`src/rtl/uart_cmd_ctrl.sv`:
```
`default_nettype none
// ============================================================================
// Module   : uart_cmd_ctrl
// Brief    : Framed UART command parser issuing register reads/writes and
//            returning ACK/NAK/read data; optional checksum via
//            UART_CMD_CHECKSUM_EN.
// Revision : 1.0 - initial release
// ============================================================================
module uart_cmd_ctrl #(
  parameter int          ADDR_W      = 8,
  parameter int          TIMEOUT_CYC = 1000000,
  parameter logic [7:0]  HDR_BYTE    = 8'hA5
) (
  input  logic              clk,
  input  logic              i_rst,
  input  logic [7:0]        i_rx_data,
  input  logic              i_rx_data_valid,
  output logic              o_tx_en,
  output logic [7:0]        o_tx_data,
  input  logic              i_tx_buffer_full,
  output logic              o_reg_wr,
  output logic              o_reg_rd,
  output logic [ADDR_W-1:0] o_reg_addr,
  output logic [7:0]        o_reg_wdata,
  input  logic [7:0]        i_reg_rdata,
  output logic              o_busy,
  output logic              o_err_timeout
);

  localparam int CNT_W = (TIMEOUT_CYC > 1) ? $clog2(TIMEOUT_CYC) : 1;
  localparam logic [CNT_W-1:0] c_TO_LAST = CNT_W'(TIMEOUT_CYC - 1);

  localparam logic [7:0] c_CMD_WR = 8'h01;
  localparam logic [7:0] c_CMD_RD = 8'h02;
  localparam logic [7:0] c_ACK    = 8'h5A;
  localparam logic [7:0] c_NAK    = 8'hEE;

  localparam logic [3:0] c_ST_IDLE   = 4'd0;
  localparam logic [3:0] c_ST_CMD    = 4'd1;
  localparam logic [3:0] c_ST_ADDR   = 4'd2;
  localparam logic [3:0] c_ST_DATA   = 4'd3;
  localparam logic [3:0] c_ST_EXEC   = 4'd4;
  localparam logic [3:0] c_ST_RDWAIT = 4'd5;
  localparam logic [3:0] c_ST_ACK    = 4'd6;
  localparam logic [3:0] c_ST_TXD    = 4'd7;
  localparam logic [3:0] c_ST_NAK    = 4'd8;
`ifdef UART_CMD_CHECKSUM_EN
  localparam logic [3:0] c_ST_CSUM   = 4'd9;
`endif

  logic [3:0]        r_state;
  logic              r_is_rd;
  logic [ADDR_W-1:0] r_addr;
  logic [7:0]        r_wdata;
  logic [7:0]        r_rdata;
  logic [CNT_W-1:0]  r_cnt;
`ifdef UART_CMD_CHECKSUM_EN
  logic [7:0]        r_csum;
`endif

  logic       w_in_frame;
  logic       w_timeout;
  logic [3:0] w_after_payload;

  always_comb begin
    w_in_frame = (r_state == c_ST_CMD) || (r_state == c_ST_ADDR) ||
                 (r_state == c_ST_DATA)
`ifdef UART_CMD_CHECKSUM_EN
                 || (r_state == c_ST_CSUM)
`endif
                 ;
    w_timeout = w_in_frame && (r_cnt == c_TO_LAST);
`ifdef UART_CMD_CHECKSUM_EN
    w_after_payload = c_ST_CSUM;
`else
    w_after_payload = c_ST_EXEC;
`endif
  end

  always_ff @(posedge clk) begin
    if (i_rst) begin
      r_state <= c_ST_IDLE;
      r_is_rd <= 1'b0;
      r_addr  <= '0;
      r_wdata <= '0;
      r_rdata <= '0;
      r_cnt   <= '0;
`ifdef UART_CMD_CHECKSUM_EN
      r_csum  <= '0;
`endif
    end else begin
      if (w_in_frame && !w_timeout && !i_rx_data_valid)
        r_cnt <= r_cnt + 1'b1;
      else
        r_cnt <= '0;

      case (r_state)
        c_ST_IDLE: begin
          if (i_rx_data_valid && (i_rx_data == HDR_BYTE))
            r_state <= c_ST_CMD;
        end
        c_ST_CMD: begin
          if (w_timeout) begin
            r_state <= c_ST_IDLE;
          end else if (i_rx_data_valid) begin
            if ((i_rx_data == c_CMD_WR) || (i_rx_data == c_CMD_RD)) begin
              r_is_rd <= (i_rx_data == c_CMD_RD);
              r_state <= c_ST_ADDR;
`ifdef UART_CMD_CHECKSUM_EN
              r_csum  <= i_rx_data;
`endif
            end else begin
              r_state <= c_ST_NAK;
            end
          end
        end
        c_ST_ADDR: begin
          if (w_timeout) begin
            r_state <= c_ST_IDLE;
          end else if (i_rx_data_valid) begin
            r_addr  <= ADDR_W'(i_rx_data);
            r_state <= r_is_rd ? w_after_payload : c_ST_DATA;
`ifdef UART_CMD_CHECKSUM_EN
            r_csum  <= r_csum ^ i_rx_data;
`endif
          end
        end
        c_ST_DATA: begin
          if (w_timeout) begin
            r_state <= c_ST_IDLE;
          end else if (i_rx_data_valid) begin
            r_wdata <= i_rx_data;
            r_state <= w_after_payload;
`ifdef UART_CMD_CHECKSUM_EN
            r_csum  <= r_csum ^ i_rx_data;
`endif
          end
        end
`ifdef UART_CMD_CHECKSUM_EN
        c_ST_CSUM: begin
          if (w_timeout)
            r_state <= c_ST_IDLE;
          else if (i_rx_data_valid)
            r_state <= (i_rx_data == r_csum) ? c_ST_EXEC : c_ST_NAK;
        end
`endif
        c_ST_EXEC:   r_state <= r_is_rd ? c_ST_RDWAIT : c_ST_ACK;
        c_ST_RDWAIT: begin
          r_rdata <= i_reg_rdata;
          r_state <= c_ST_ACK;
        end
        c_ST_ACK: begin
          if (!i_tx_buffer_full)
            r_state <= r_is_rd ? c_ST_TXD : c_ST_IDLE;
        end
        c_ST_TXD, c_ST_NAK: begin
          if (!i_tx_buffer_full)
            r_state <= c_ST_IDLE;
        end
        default: r_state <= c_ST_IDLE;
      endcase
    end
  end

  // Strobes are gated by reset so a pending response or register access is
  // suppressed in the very cycle reset is asserted.
  always_comb begin
    o_tx_en       = 1'b0;
    o_tx_data     = 8'h00;
    case (r_state)
      c_ST_ACK: o_tx_data = c_ACK;
      c_ST_TXD: o_tx_data = r_rdata;
      c_ST_NAK: o_tx_data = c_NAK;
      default:  o_tx_data = 8'h00;
    endcase
    if ((r_state == c_ST_ACK) || (r_state == c_ST_TXD) || (r_state == c_ST_NAK))
      o_tx_en = !i_tx_buffer_full && !i_rst;
    o_reg_wr      = (r_state == c_ST_EXEC) && !r_is_rd && !i_rst;
    o_reg_rd      = (r_state == c_ST_EXEC) &&  r_is_rd && !i_rst;
    o_reg_addr    = r_addr;
    o_reg_wdata   = r_wdata;
    o_busy        = (r_state != c_ST_IDLE);
    o_err_timeout = w_timeout && !i_rst;
  end

endmodule
`default_nettype wire

```
`config.mk`:
```
export PLATFORM = ihp-sg13g2
export DESIGN_NAME = uart_cmd_ctrl
export DESIGN_NICKNAME = d
export VERILOG_FILES = /design/src/rtl/uart_cmd_ctrl.sv
export SDC_FILE = /design/constraint.sdc
export NUM_CORES = 1
export LEC_CHECK = 0
export BUFFER_PORTS_ARGS = -buffer_cell sg13g2_buf_2
export CAP_MARGIN = 20
export CELL_PAD_IN_SITES_DETAIL_PLACEMENT = 1
export CELL_PAD_IN_SITES_GLOBAL_PLACEMENT = 2
export CORE_MARGIN = 24
export CORE_UTILIZATION = 40
export DETAILED_ROUTE_END_ITERATION = 6
export PLACE_DENSITY = 0.91
export SYNTH_ARGS = -nofsm -noshare
export SYNTH_HDL_FRONTEND = slang
export SYNTH_SLANG_ARGS = --single-unit
```
`constraint.sdc`:
```
create_clock -name clk -period 2.47 [get_ports clk]
set_input_delay 0.494 -clock clk [delete_from_list [all_inputs] [get_ports clk]]
set_output_delay 0.494 -clock clk [all_outputs]
set_load 0.005 [all_outputs]
```
* After elaboration in Yosys (flattened, before gate mapping)
Index checks and enable logic that the tools add are counted.
Operators by class: add/subtract/negate cells 1, eq/ne operators 18, multiplexer cells 16, bitwise operators 2, reductions and logical operators 28
Operators by type and width (count):
- 4-bit two-way mux | 10
- 4-bit one-hot mux with 8 select lines | 1
- 8-bit one-hot mux with 3 select lines | 1
- 20-bit by 1-bit adder with 20-bit output (second input constant) | 1
- 20-bit equality test (second input constant) | 1
- 4-bit by 3-bit equality test with 1-bit output (second input constant) | 4
- 1-bit logical AND | 10
- 3-bit != test (second input constant) | 3
- 4-bit by 2-bit equality test with 1-bit output (second input constant) | 2
- 8-bit by 1-bit equality test with 1-bit output (second input constant) | 1
- 8-bit by 2-bit equality test with 1-bit output (second input constant) | 1
- 8-bit equality test (second input constant) | 1
- 3-bit two-way mux | 2
- 2-bit != test (second input constant) | 3
- 3-bit AND reduction | 2
- 6-bit AND reduction | 1
- 1-bit logical NOT | 5
- 1-bit logical OR | 5
- 4-bit by 1-bit equality test with 1-bit output (second input constant) | 1
- 4-bit equality test (second input constant) | 1
- 4-bit logical NOT | 1
- 4-bit AND reduction | 1
- 4-bit nonzero test | 1
- 2-bit OR reduction | 2
- 3 further kinds | 4
Storage, ports and cells: bits in registers 49, input port bits 20, output and inout port bits 29, word-level logic and storage cells 71

* Longest topological paths before layout
Gate-level depths: netlist (run 1).
word-level depth 9, mapped depth 8, depth with buffers taken out 6

* Worst setup path before layout (run 1)
Ideal clock, no wire load.
path type register to output, start point register r_cnt[0], end point output o_err_timeout, arrival 0.834 ns, data required time 1.976 ns, slack 1.142 ns, cell stages (with the launch flop) 5, path buffers 0, cells stage by stage dfrbpq_1 > and4_2 > and2_2 > nand4_1 > nor4_1
Between the ends: word-level cells in the longest chain between the ends 3
Ends and longest elaborated chain:
- start: declaration | RTL line 56 | logic [CNT_W-1:0] r_cnt;
- start signal: assignment | RTL line 93 | r_cnt <= r_cnt + 1'b1;
- 20-bit equality test | RTL line 72 | w_timeout = w_in_frame && (r_cnt == c_TO_LAST);
- 1-bit logical AND | RTL line 72
- 1-bit logical AND | RTL line 183 | o_err_timeout = w_timeout && !i_rst;
- end: declaration | RTL line 27 | output logic o_err_timeout
Every way passes these cells.

* Worst setup path in the final report (run 1)
start point register r_cnt[17], end point output o_err_timeout
The elaborated chain is that of the path after synthesis.

==> results of run 1 <==
-- final cells by class --
class | count | share of cell area
repair buffers | 60 | 0.0930
clock buffers | 9 | 0.0232
tie cells | 49 | 0.0631
flip-flops and latches | 49 | 0.426
clock inverters | 7 | 0.00676
multi-input cells | 210 | 0.372
inverters | 15 | 0.0158
-- worst paths after layout --
| check | from | to | slack (ns) | cells after the start |
|---|---|---|---|---|
| hold reg to reg | r_rdata[7] | r_rdata[7] | 0.30 | 2 |
| setup / recovery | r_cnt[17] | o_err_timeout | 0.59 | 5 |
| hold / removal | r_rdata[7] | r_rdata[7] | 0.30 | 2 |
| setup reg to reg | r_cnt[17] | r_state[2] | 0.64 | 6 |
-- cell usage in the layout, fill, tap and decap left out, types with 12 or more instances in the layout --
cell / n
buf_2: 49
dfrbpq_1: 49
tiehi: 49
nand2_1: 40
nor2_1: 30
a21oi_1: 21
inv_1: 20
nand2b_1: 12
-- registers in the layout (all words and copies together), names as in the netlist --
name,flops
r_cnt,20
o_reg_addr,8
o_reg_wdata,8
r_is_rd,1
r_state,4
r_rdata,8
-- logic make-up (layout without fill, tap and decap cells) --
group	Yosys count	in the layout	share of synthesized area
AOI/OAI and AO/OA	34	34	0.0704
other	1	49	0.00155
muxes	8	8	0.0309
xor gates and xnor gates	20	20	0.0619
and+or+nand+nor	148	148	0.284
DFF	49	49	0.512
buffers and inverters	27	91	0.0398
-- tightest hold or removal path, stage by stage, from the launching register on --
cell,delay [ns]
dfrbpq_1,0.18
nand2_1,0.04
a21oi_1,0.05
-- cells in the mapped netlist, types with 3 or more instances --
master / number / area share
nor2b_1: 3 / 0.0058
inv_1: 13 / 0.015
o21ai_1: 8 / 0.015
nand2b_1: 12 / 0.023
buf_1: 9 / 0.014
xnor2_1: 9 / 0.028
nand2_1: 40 / 0.062
nand4_1: 11 / 0.026
nor2_1: 30 / 0.046
or2_1: 3 / 0.0058
and2_1: 8 / 0.015
nand3_1: 9 / 0.017
nor3_1: 8 / 0.015
a21o_1: 3 / 0.0081
mux2_1: 8 / 0.031
nor4_1: 8 / 0.019
dfrbpq_1: 49 / 0.51
xor2_1: 11 / 0.034
a21oi_1: 21 / 0.041
and4_1: 4 / 0.012
-- power groups by stage --
stage | clock [mW] | sequential (mW) | combinational, mW
final | 0.330 | 1.09 | 0.113
after global routing | 0.376 | 1.09 | 0.127
after CTS | 0.344 | 1.09 | 0.112
after detailed placement | 0 | 1.10 | 0.111
after global placement | 0 | 1.10 | 0.110
after floorplan | 0 | 1.10 | 0.0715
-- routing by layer --
layer	GRT usage	vias to the layer above	routed length, um
Metal1	-	1176	-
Metal2	0.153	952	5560
Metal3	0.0808	24	3820
Metal4	0	0	143
Metal5	0	-	0
-- stage by stage --
stage          hold slack (ns)  cell area, um^2
2_1_floorplan            0.277             5040
3_3_place_gp             0.291             5470
3_5_place_dp             0.291             5470
4_1_cts                  0.305             5640
5_1_grt                  0.315             5640
6_report                 0.304             5640
==> impl_metrics.json, run 1 <==
{
  "dp_hpwl_mm": 7.58,
  "finalCriticalPeriod_ns": 1.88,
  "cts_setup_buffers": 0,
  "post_synth_num_cell_types": 34,
  "cts_made_buffers": 9,
  "grt_pass1_wl_mm": 15.4,
  "max_fanout_violation_count": 0,
  "final_net_count": 414,
  "final_util": 0.493,
  "regArea_um2": 2400,
  "power.internal_mw": 1.27,
  "synth.avg_cell_area_um2": 16.3,
  "final-hold-violation-count": 0,
  "power.total_mw": 1.53,
  "grt-ovfl-total": 0,
  "timing.critical_path.arrival_ns": 1.39,
  "cp_cell_sequence": "nand2_1 -> nor4_1 -> nand4_1 -> nor4_1 -> buf_2",
  "first_global_vias": 2427,
  "clock_tree.buffer_depth": 2,
  "worstHoldPathType": "reg -> reg",
  "synth-seq-area-share": 0.512,
  "fill_cells": 815,
  "power.density_cell_area_nw_per_um2": 272,
  "switching_share": 0.174,
  "cpPeakStageDelay_ns": 0.29,
  "starting_density": 0.410,
  "final_weighted_congestion_in_routability_driven_placement": 0.534,
  "drt-initial-drc-count": 67,
  "area_of_the_placeable_core_um2": 11400,
  "antenna_found_initial": 0,
  "multi_input_gate_area_um2": 2100,
  "detail_route.wirelength_mm": 9.52,
  "cts-hold-fix-buffers": 0,
  "detail_route.vias_per_cell": 5.39,
  "synthesis.instances": 287,
  "antenna_cells_inserted": 0,
  "combPwrFrac": 0.074,
  "post_layout_nonfiller_instances": 399,
  "layout_cell_share_with_drive_strength_beyond_1": 0.173,
  "maxCapViolations": 0,
  "critPathRequiredTime_ns": 1.98,
  "fp.dieArea_um2": 24400,
  "numPlacedInstances": 383,
  "fin_crit_sh": 0.762,
  "post_cts_resize_count": 0,
  "vdd.ir_drop.worst_mv": 4.24,
  "crit_top_cell": "nor4_1",
  "cp_max_fo": 4,
  "wire_per_inst_um": 23.9,
  "ioPinCount": 49,
  "setup_viol_count_final": 0,
  "achievable-frequency_ghz": 0.531,
  "cp.buffers_inverters": 1,
  "clock_tree.root_cell": "buf_4",
  "clock_sink_count": 49,
  "ys.flop_type": "dfrbpq_1",
  "cp_slowest_cell": "nand4_1",
  "post-route-worst-setup-slack_ns": 0.588,
  "clock_power_share": 0.216,
  "cpLargestDelayFamily": "simple AND/OR/NAND/NOR gates",
  "globalRouteTotalUtil": 0.0563,
  "areaGrowthSynthToFinish_pct": 20.1,
  "final_report_max_slew_violation_count": 0,
  "drt_drc_violations_left": 0,
  "rsz0062_at_grt": "false",
  "startpoint_type": "flop",
  "path_class": "reg -> out",
  "synth-warning-count": 1,
  "status": "finished, final reports clean",
  "path_clk_slew_ns": 0.05,
  "cts.htree.levels": 3,
  "maximum_number_of_pins_on_one_net_before_global_route_repair": 9,
  "power.leakage_nw": 344,
  "part_of_the_power_in_registers": 0.710,
  "fin_clk_skew_ns": 0.00701,
  "final.setup.tns_ns": 0,
  "least_margin_pin_slew_ns": 0.507,
  "worstSetupEndpointType": "primary output",
  "vias": 2152,
  "die_w_um": 156,
  "number_of_well_tap_cells_placed": 0,
  "switching_power_of_the_nets_uw": 266,
  "row_count": 28,
  "ant_nets": 0,
  "synth.ff_latch_count": 49,
  "dpl_worst_slack_ns": 0.698,
  "synthesis.area_um2": 4690,
  "cts_tree": "done",
  "die_h_um": 156,
  "detailedRoute.firstPassIterationCount": 6,
  "max-slew-margin-rel": 0.798,
  "clk-insertion-delay-late_ns": 0.24,
  "port_buffers": 48
}
Power figures use the tool's default switching activity.
==> run 2, diff against run 1 <==
--- a/config.mk
+++ b/config.mk
@@ -5,14 +5,15 @@
 export SDC_FILE = /design/constraint.sdc
 export NUM_CORES = 1
 export LEC_CHECK = 0
+export ABC_AREA = 1
 export BUFFER_PORTS_ARGS = -buffer_cell sg13g2_buf_2
 export CAP_MARGIN = 20
 export CELL_PAD_IN_SITES_DETAIL_PLACEMENT = 1
 export CELL_PAD_IN_SITES_GLOBAL_PLACEMENT = 2
 export CORE_MARGIN = 24
-export CORE_UTILIZATION = 40
+export CORE_UTILIZATION = 32
 export DETAILED_ROUTE_END_ITERATION = 6
-export PLACE_DENSITY = 0.91
+export PLACE_DENSITY = 0.82
 export SYNTH_ARGS = -nofsm -noshare
 export SYNTH_HDL_FRONTEND = slang
 export SYNTH_SLANG_ARGS = --single-unit
==> constraint.sdc (replaced) <==
create_clock -name clk -period 1.53 [get_ports clk]
set_input_delay 0.306 -clock clk [delete_from_list [all_inputs] [get_ports clk]]
set_output_delay 0.306 -clock clk [all_outputs]
set_load 0.005 [all_outputs]
==> run 2 against run 1 <==
  * The flow now finishes with violations (setup timing)
  * Count of clock-buffer cells in the layout is the same
  * Worst setup slack worse by 0.66 ns
  * Sequential share of layout area is 0.62 points lower
  * Non-clock buffer count up 28
  * Critical endpoint unchanged
  * Largest cell class unchanged
  * Largest power group unchanged
==> impl_metrics.json, run 2 <==
{
  "cts.htree.levels": 3,
  "final_weighted_congestion_in_routability_driven_placement": 0.486,
  "number_of_well_tap_cells_placed": 0,
  "startpoint_type": "flop",
  "vias": 2198,
  "final-hold-violation-count": 0,
  "cts_tree": "done",
  "first_global_vias": 2391,
  "path_clk_slew_ns": 0.05,
  "max-slew-margin-rel": 0.931,
  "worstHoldPathType": "in -> reg",
  "dp_hpwl_mm": 7.53,
  "ant_nets": 0,
  "detail_route.vias_per_cell": 4.95,
  "die_h_um": 165,
  "vdd.ir_drop.worst_mv": 3.26,
  "ys.flop_type": "dfrbpq_1",
  "post_synth_num_cell_types": 23,
  "synthesis.area_um2": 4400,
  "area_of_the_placeable_core_um2": 13300,
  "mostFrequentLayoutCell": "inv_1",
  "drt-initial-drc-count": 70,
  "cp_slowest_cell": "dfrbpq_2",
  "fin_crit_sh": 1.05,
  "synth.ff_latch_count": 49,
  "synthesis.instances": 299,
  "r2r_slack_ns": -0.01,
  "cpLargestDelayFamily": "simple AND/OR/NAND/NOR gates",
  "cp_cell_sequence": "nand2_2 -> nor3_2 -> buf_1 -> buf_2 -> nand2_2 -> inv_2 -> nand2_2 -> inv_2 -> nand3_1 -> nor2_2 -> buf_2",
  "crit_top_cell": "nand2_2",
  "ioPinCount": 49,
  "globalRouteTotalUtil": 0.0490,
  "failed_checks": "setup timing",
  "max_fanout_violation_count": 0,
  "largest_reg_flops": 20,
  "least_margin_pin_slew_ns": 0.173,
  "cp.buffers_inverters": 5,
  "setup_viol_count_final": 3,
  "synth_top_cells_by_area": "dfrbpq_1 (55%), o21ai_1 (8.7%), inv_1 (7.5%), nor2_1 (6.6%), a21oi_1 (5.8%)",
  "clock_tree.root_cell": "buf_4",
  "layout_common_cells": "inv_1 (59), buf_2 (52), tiehi (49)",
  "maxCapViolations": 0,
  "power.leakage_nw": 450,
  "status": "complete, but fails checks",
  "grt_pass1_wl_mm": 15.1,
  "power.density_cell_area_nw_per_um2": 525,
  "synth.cells.most_frequent": "inv_1 (61), dfrbpq_1 (49), o21ai_1 (42), nor2_1 (40), a21oi_1 (28)",
  "antenna_found_initial": 0,
  "worstSetupEndpointType": "primary output",
  "dr_wl_metal4_um": 25,
  "cp_max_fo": 3,
  "detailedRoute.firstPassIterationCount": 4,
  "grt-ovfl-total": 0,
  "synthDominantCellAreaShare": 0.546,
  "detail_route.wirelength_mm": 9.59,
  "fin_clk_skew_ns": 0.00563,
  "cpPeakStageDelay_ns": 0.20,
  "synth-warning-count": 1,
  "achievable-frequency_ghz": 0.624,
  "routedLengthmetal2_mm": 5.87,
  "fp.dieArea_um2": 27300,
  "maximum_number_of_pins_on_one_net_before_global_route_repair": 9,
  "dr_wl_metal3_mm": 3.70,
  "clock_tree.buffer_depth": 2,
  "synth_top_area_cell": "dfrbpq_1",
  "antenna_cells_inserted": 0,
  "numPlacedInstances": 410,
  "port_buffers": 48,
  "critPathRequiredTime_ns": 1.22,
  "wire_per_inst_um": 21.6,
  "post_layout_nonfiller_instances": 444,
  "clock_sink_count": 49,
  "route.top_layer_used": "Metal4",
  "final_util": 0.432,
  "post-route-worst-setup-slack_ns": -0.0725,
  "synth.avg_cell_area_um2": 14.7,
  "dpl_worst_slack_ns": -0.0454,
  "timing.critical_path.arrival_ns": 1.30,
  "cts_made_buffers": 9,
  "synth-seq-area-share": 0.546,
  "final_net_count": 459,
  "die_w_um": 165,
  "areaGrowthSynthToFinish_pct": 30.3,
  "row_count": 30,
  "largest_register": "r_cnt",
  "synth.most_common_cell": "inv_1",
  "clk-insertion-delay-late_ns": 0.24,
  "path_class": "reg -> out",
  "finalCriticalPeriod_ns": 1.60,
  "rsz0062_at_grt": "true",
  "starting_density": 0.331,
  "drt_drc_violations_left": 0,
  "final_report_max_slew_violation_count": 0,
  "layout_cell_share_with_drive_strength_beyond_1": 0.223
}
## run 2: power breakdown
part	internal (mW)	total (mW)	switching [mW]
logic	0.215	0.548	0.333
clock network	0.231	0.534	0.302
registers	1.88	1.93	0.0493
## run 2: final cells by class
type	count	area (um^2)
clock buffers	9	131
clock inverters	7	38.1
fillers	995	7550
inverters	61	348
multi-input cells	181	1690
flip-flops and latches	49	2410
tie cells	49	356
repair buffers	88	764
## run 2: path summary, 6_finish.rpt
kind / start / endpoint / cells after the start
worst min register to register: o_reg_wdata[7] / o_reg_wdata[7] / 2
worst min-delay path: i_rst / r_state[0] / 2
worst max register to register: r_cnt[1] / r_cnt[17] / 12
worst max-delay path: r_cnt[1] / o_err_timeout / 11
## run 2: cells by family after synthesis
kind of cell	Yosys count	synth area share
other	1	0.00165
buffers and inverters	68	0.0870
DFF	49	0.546
and+or+nand+nor	110	0.218
AOI/OAI and AO/OA	71	0.148
## run 2: per-layer routing
layer / up-vias / global-route usage
Metal1: 1241 / -
Metal2: 954 / 0.132
Metal3: 3 / 0.0710
Metal4: 0 / 0
Metal5: - / 0
## run 2: through the flow
step / cell area (um^2) / power, mW / hold slack [ns] / setup TNS (ns)
2_1_floorplan: 4750 / 2.23 / 0.247 / -0.0506
3_3_place_gp: 5300 / 2.45 / 0.256 / 0
3_5_place_dp: 5300 / 2.46 / 0.259 / -0.0821
4_1_cts: 5560 / 3.00 / 0.259 / -0.00738
5_1_grt: 5730 / 3.17 / 0.240 / -2.36
6_report: 5730 / 3.01 / 0.268 / -0.0926
## run 2: worst register-to-register path: cells and delay by family, from the launching register on
| kind | cells | stage delay, ns |
|---|---|---|
| and+or+nand+nor | 11 | 1.11 |
| buffers and inverters | 1 | 0.12 |
| DFF | 1 | 0.20 |
## run 2: timing repair
action	4_1_cts	5_1_grt
gates resized for setup	9	25
hold buffers	0	0
endpoints found under the setup margin	13	33
pin swaps	4	7
setup buffers	8	10
==> run 3, diff against run 2 <==
--- a/config.mk
+++ b/config.mk
@@ -6,7 +6,7 @@
 export NUM_CORES = 1
 export LEC_CHECK = 0
 export ABC_AREA = 1
-export BUFFER_PORTS_ARGS = -buffer_cell sg13g2_buf_2
+export BUFFER_PORTS_ARGS = -buffer_cell sg13g2_buf_1
 export CAP_MARGIN = 20
 export CELL_PAD_IN_SITES_DETAIL_PLACEMENT = 1
 export CELL_PAD_IN_SITES_GLOBAL_PLACEMENT = 2
==> run 3 against run 2 <==
  * The run still ends with setup timing unresolved
  * Sequential power is essentially flat
  * Cell count up 0.90%
  * Global-route usage is 0.15 points lower
  * Clock skew up 0.0012 ns
  * Critical path depth rose by 1
  * Largest cell class unchanged
==> impl_metrics.json, run 3 (synthesis gave the netlist of run 2 again) <==
{
  "status": "complete, but fails checks",
  "failed_checks": "setup timing",
  "port_buffers": 48,
  "power.density_cell_area_nw_per_um2": 524,
  "power.internal_mw": 2.30,
  "fill_cells": 1008,
  "detailedRoute.firstPassIterationCount": 4,
  "max-slew-margin-rel": 0.905,
  "grt-ovfl-total": 0,
  "cp_max_fo": 3,
  "detailed_place.area_um2": 5270,
  "power.leakage_nw": 449,
  "dp_hpwl_mm": 7.53,
  "clk-insertion-delay-late_ns": 0.23,
  "antenna_found_initial": 0,
  "worstSetupEndpointType": "flop",
  "final_weighted_congestion_in_routability_driven_placement": 0.484,
  "cts.htree.levels": 3,
  "rsz0062_at_grt": "true",
  "combPwrFrac": 0.173,
  "clock_tree.root_cell": "buf_4",
  "timing.critical_path.arrival_ns": 1.65,
  "setup_viol_count_final": 1,
  "fp.dieArea_um2": 27300,
  "die_h_um": 165,
  "areaGrowthSynthToFinish_pct": 28.4,
  "fin_area_um2": 5650,
  "wire_per_inst_um": 20.9,
  "layout_cell_share_with_drive_strength_beyond_1": 0.105,
  "globalRouteTotalUtil": 0.0474,
  "row_count": 30,
  "timing.rr.end": "r_cnt[17]",
  "worstHoldPathType": "in -> reg",
  "fin_clk_skew_ns": 0.00680,
  "r2r-start": "r_cnt[1]",
  "ant_nets": 0,
  "largest_register": "r_cnt",
  "drt_drc_violations_left": 0,
  "post-route-worst-setup-slack_ns": -0.0125,
  "worst_hold_startpoint": "i_reg_rdata[2]",
  "layout_common_cells": "buf_1 (83), inv_1 (61), tiehi (49)",
  "maximum_number_of_pins_on_one_net_before_global_route_repair": 9,
  "critPathRequiredTime_ns": 1.63,
  "number_of_well_tap_cells_placed": 0,
  "path_class": "reg -> reg",
  "switching_power_of_the_nets_uw": 661,
  "vdd.ir_drop.worst_mv": 5.30,
  "antenna_cells_inserted": 0,
  "maxCapViolations": 0,
  "final-hold-violation-count": 0,
  "first_global_vias": 2332,
  "clock_tree.buffer_depth": 2,
  "final_report_max_slew_violation_count": 0,
  "worst_r2r_path_depth": 12,
  "fin_crit_sh": 1.01,
  "holdPathEnd": "r_rdata[2]",
  "startpoint_type": "flop",
  "switching_share": 0.224,
  "dr_wl_metal3_mm": 3.84,
  "numPlacedInstances": 416,
  "drt-initial-drc-count": 77,
  "dr_wl_metal4_um": 60,
  "path_clk_slew_ns": 0.05,
  "post_layout_nonfiller_instances": 448,
  "dpl_worst_slack_ns": -0.00466,
  "finalCriticalPeriod_ns": 1.54,
  "min_delay_path_depth": 3,
  "cts-hold-fix-buffers": 0,
  "cts_tree": "done",
  "largest_reg_flops": 20,
  "vias": 2206,
  "grt_pass1_wl_mm": 14.5,
  "final_net_count": 463,
  "detail_route.wirelength_mm": 9.36,
  "max_fanout_violation_count": 0,
  "die_w_um": 165,
  "detail_route.vias_per_cell": 4.92,
  "routedLengthmetal2_mm": 5.45,
  "ioPinCount": 49,
  "area_of_the_placeable_core_um2": 13300,
  "cts_made_buffers": 9,
  "starting_density": 0.331,
  "part_of_the_power_in_registers": 0.649,
  "final_util": 0.425,
  "clock_power_share": 0.178,
  "r2r_slack_ns": -0.01,
  "clock_sink_count": 49,
  "mostFrequentLayoutCell": "buf_1",
  "achievable-frequency_ghz": 0.648,
  "least_margin_pin_slew_ns": 0.239
}
## run 3: critical path, stage by stage (launching register included)
cell and delay [ns]:
dfrbpq_2 0.20, nand2_2 0.06, nor3_2 0.10, nand4_1 0.17, nor3_2 0.11, nand3_1 0.13, nor3_2 0.10, nand3_1 0.14
buf_2 0.12, nor2_2 0.07, and2_1 0.11, nor2_1 0.04, nor3_1 0.07
## run 3: cell type report
cell class	instances	area [um^2]	area share
flip-flops and latches	49	2410	0.426
multi-input cells	181	1650	0.293
clock buffers	9	131	0.0231
clock inverters	7	38.1	0.00675
repair buffers	92	713	0.126
tie cells	49	356	0.0630
inverters	61	348	0.0617
## run 3: power groups by stage
stage	clock [mW]	sequential [mW]	combinational, mW
6_report	0.527	1.92	0.511
5_1_grt	0.609	1.93	0.586
4_1_cts	0.559	1.92	0.500
3_5_place_dp	0	1.95	0.495
3_3_place_gp	0	1.94	0.490
2_1_floorplan	0	1.94	0.292
## run 3: worst max path at each step
stage	start	end	slack, ns	depth (start not counted)
CTS	r_cnt[2]	o_err_timeout	-0.04	9
global placement	r_cnt[11]	o_reg_wdata[0]	0.05	10
detailed placement	r_cnt[1]	r_cnt[19]	-0.005	11
global route	r_cnt[1]	r_cnt[17]	-0.12	12
floorplan	r_cnt[1]	r_cnt[19]	-0.04	11
finish	r_cnt[1]	r_cnt[17]	-0.01	12
## run 3: timing repair
item | 4_1_cts | 5_1_grt
setup endpoints to repair | 3 | 39
setup buffers | 3 | 13
pin swaps | 2 | 7
gates resized for setup | 2 | 24
## run 3: routing by layer
layer	global-route usage	share of wire	vias up
Metal5	0	0.00096	-
Metal4	0	0.0064	3
Metal3	0.0731	0.41	13
Metal2	0.122	0.58	938
Metal1	-	-	1252
## run 3: stage by stage
step / total power [mW] / setup TNS [ns] / hold slack [ns]
floorplan: 2.23 / -0.0506 / 0.247
global placement: 2.43 / 0 / 0.256
detailed placement: 2.44 / -0.00466 / 0.260
CTS: 2.98 / -0.0518 / 0.262
global route: 3.12 / -0.613 / 0.250
finish: 2.96 / -0.0125 / 0.277
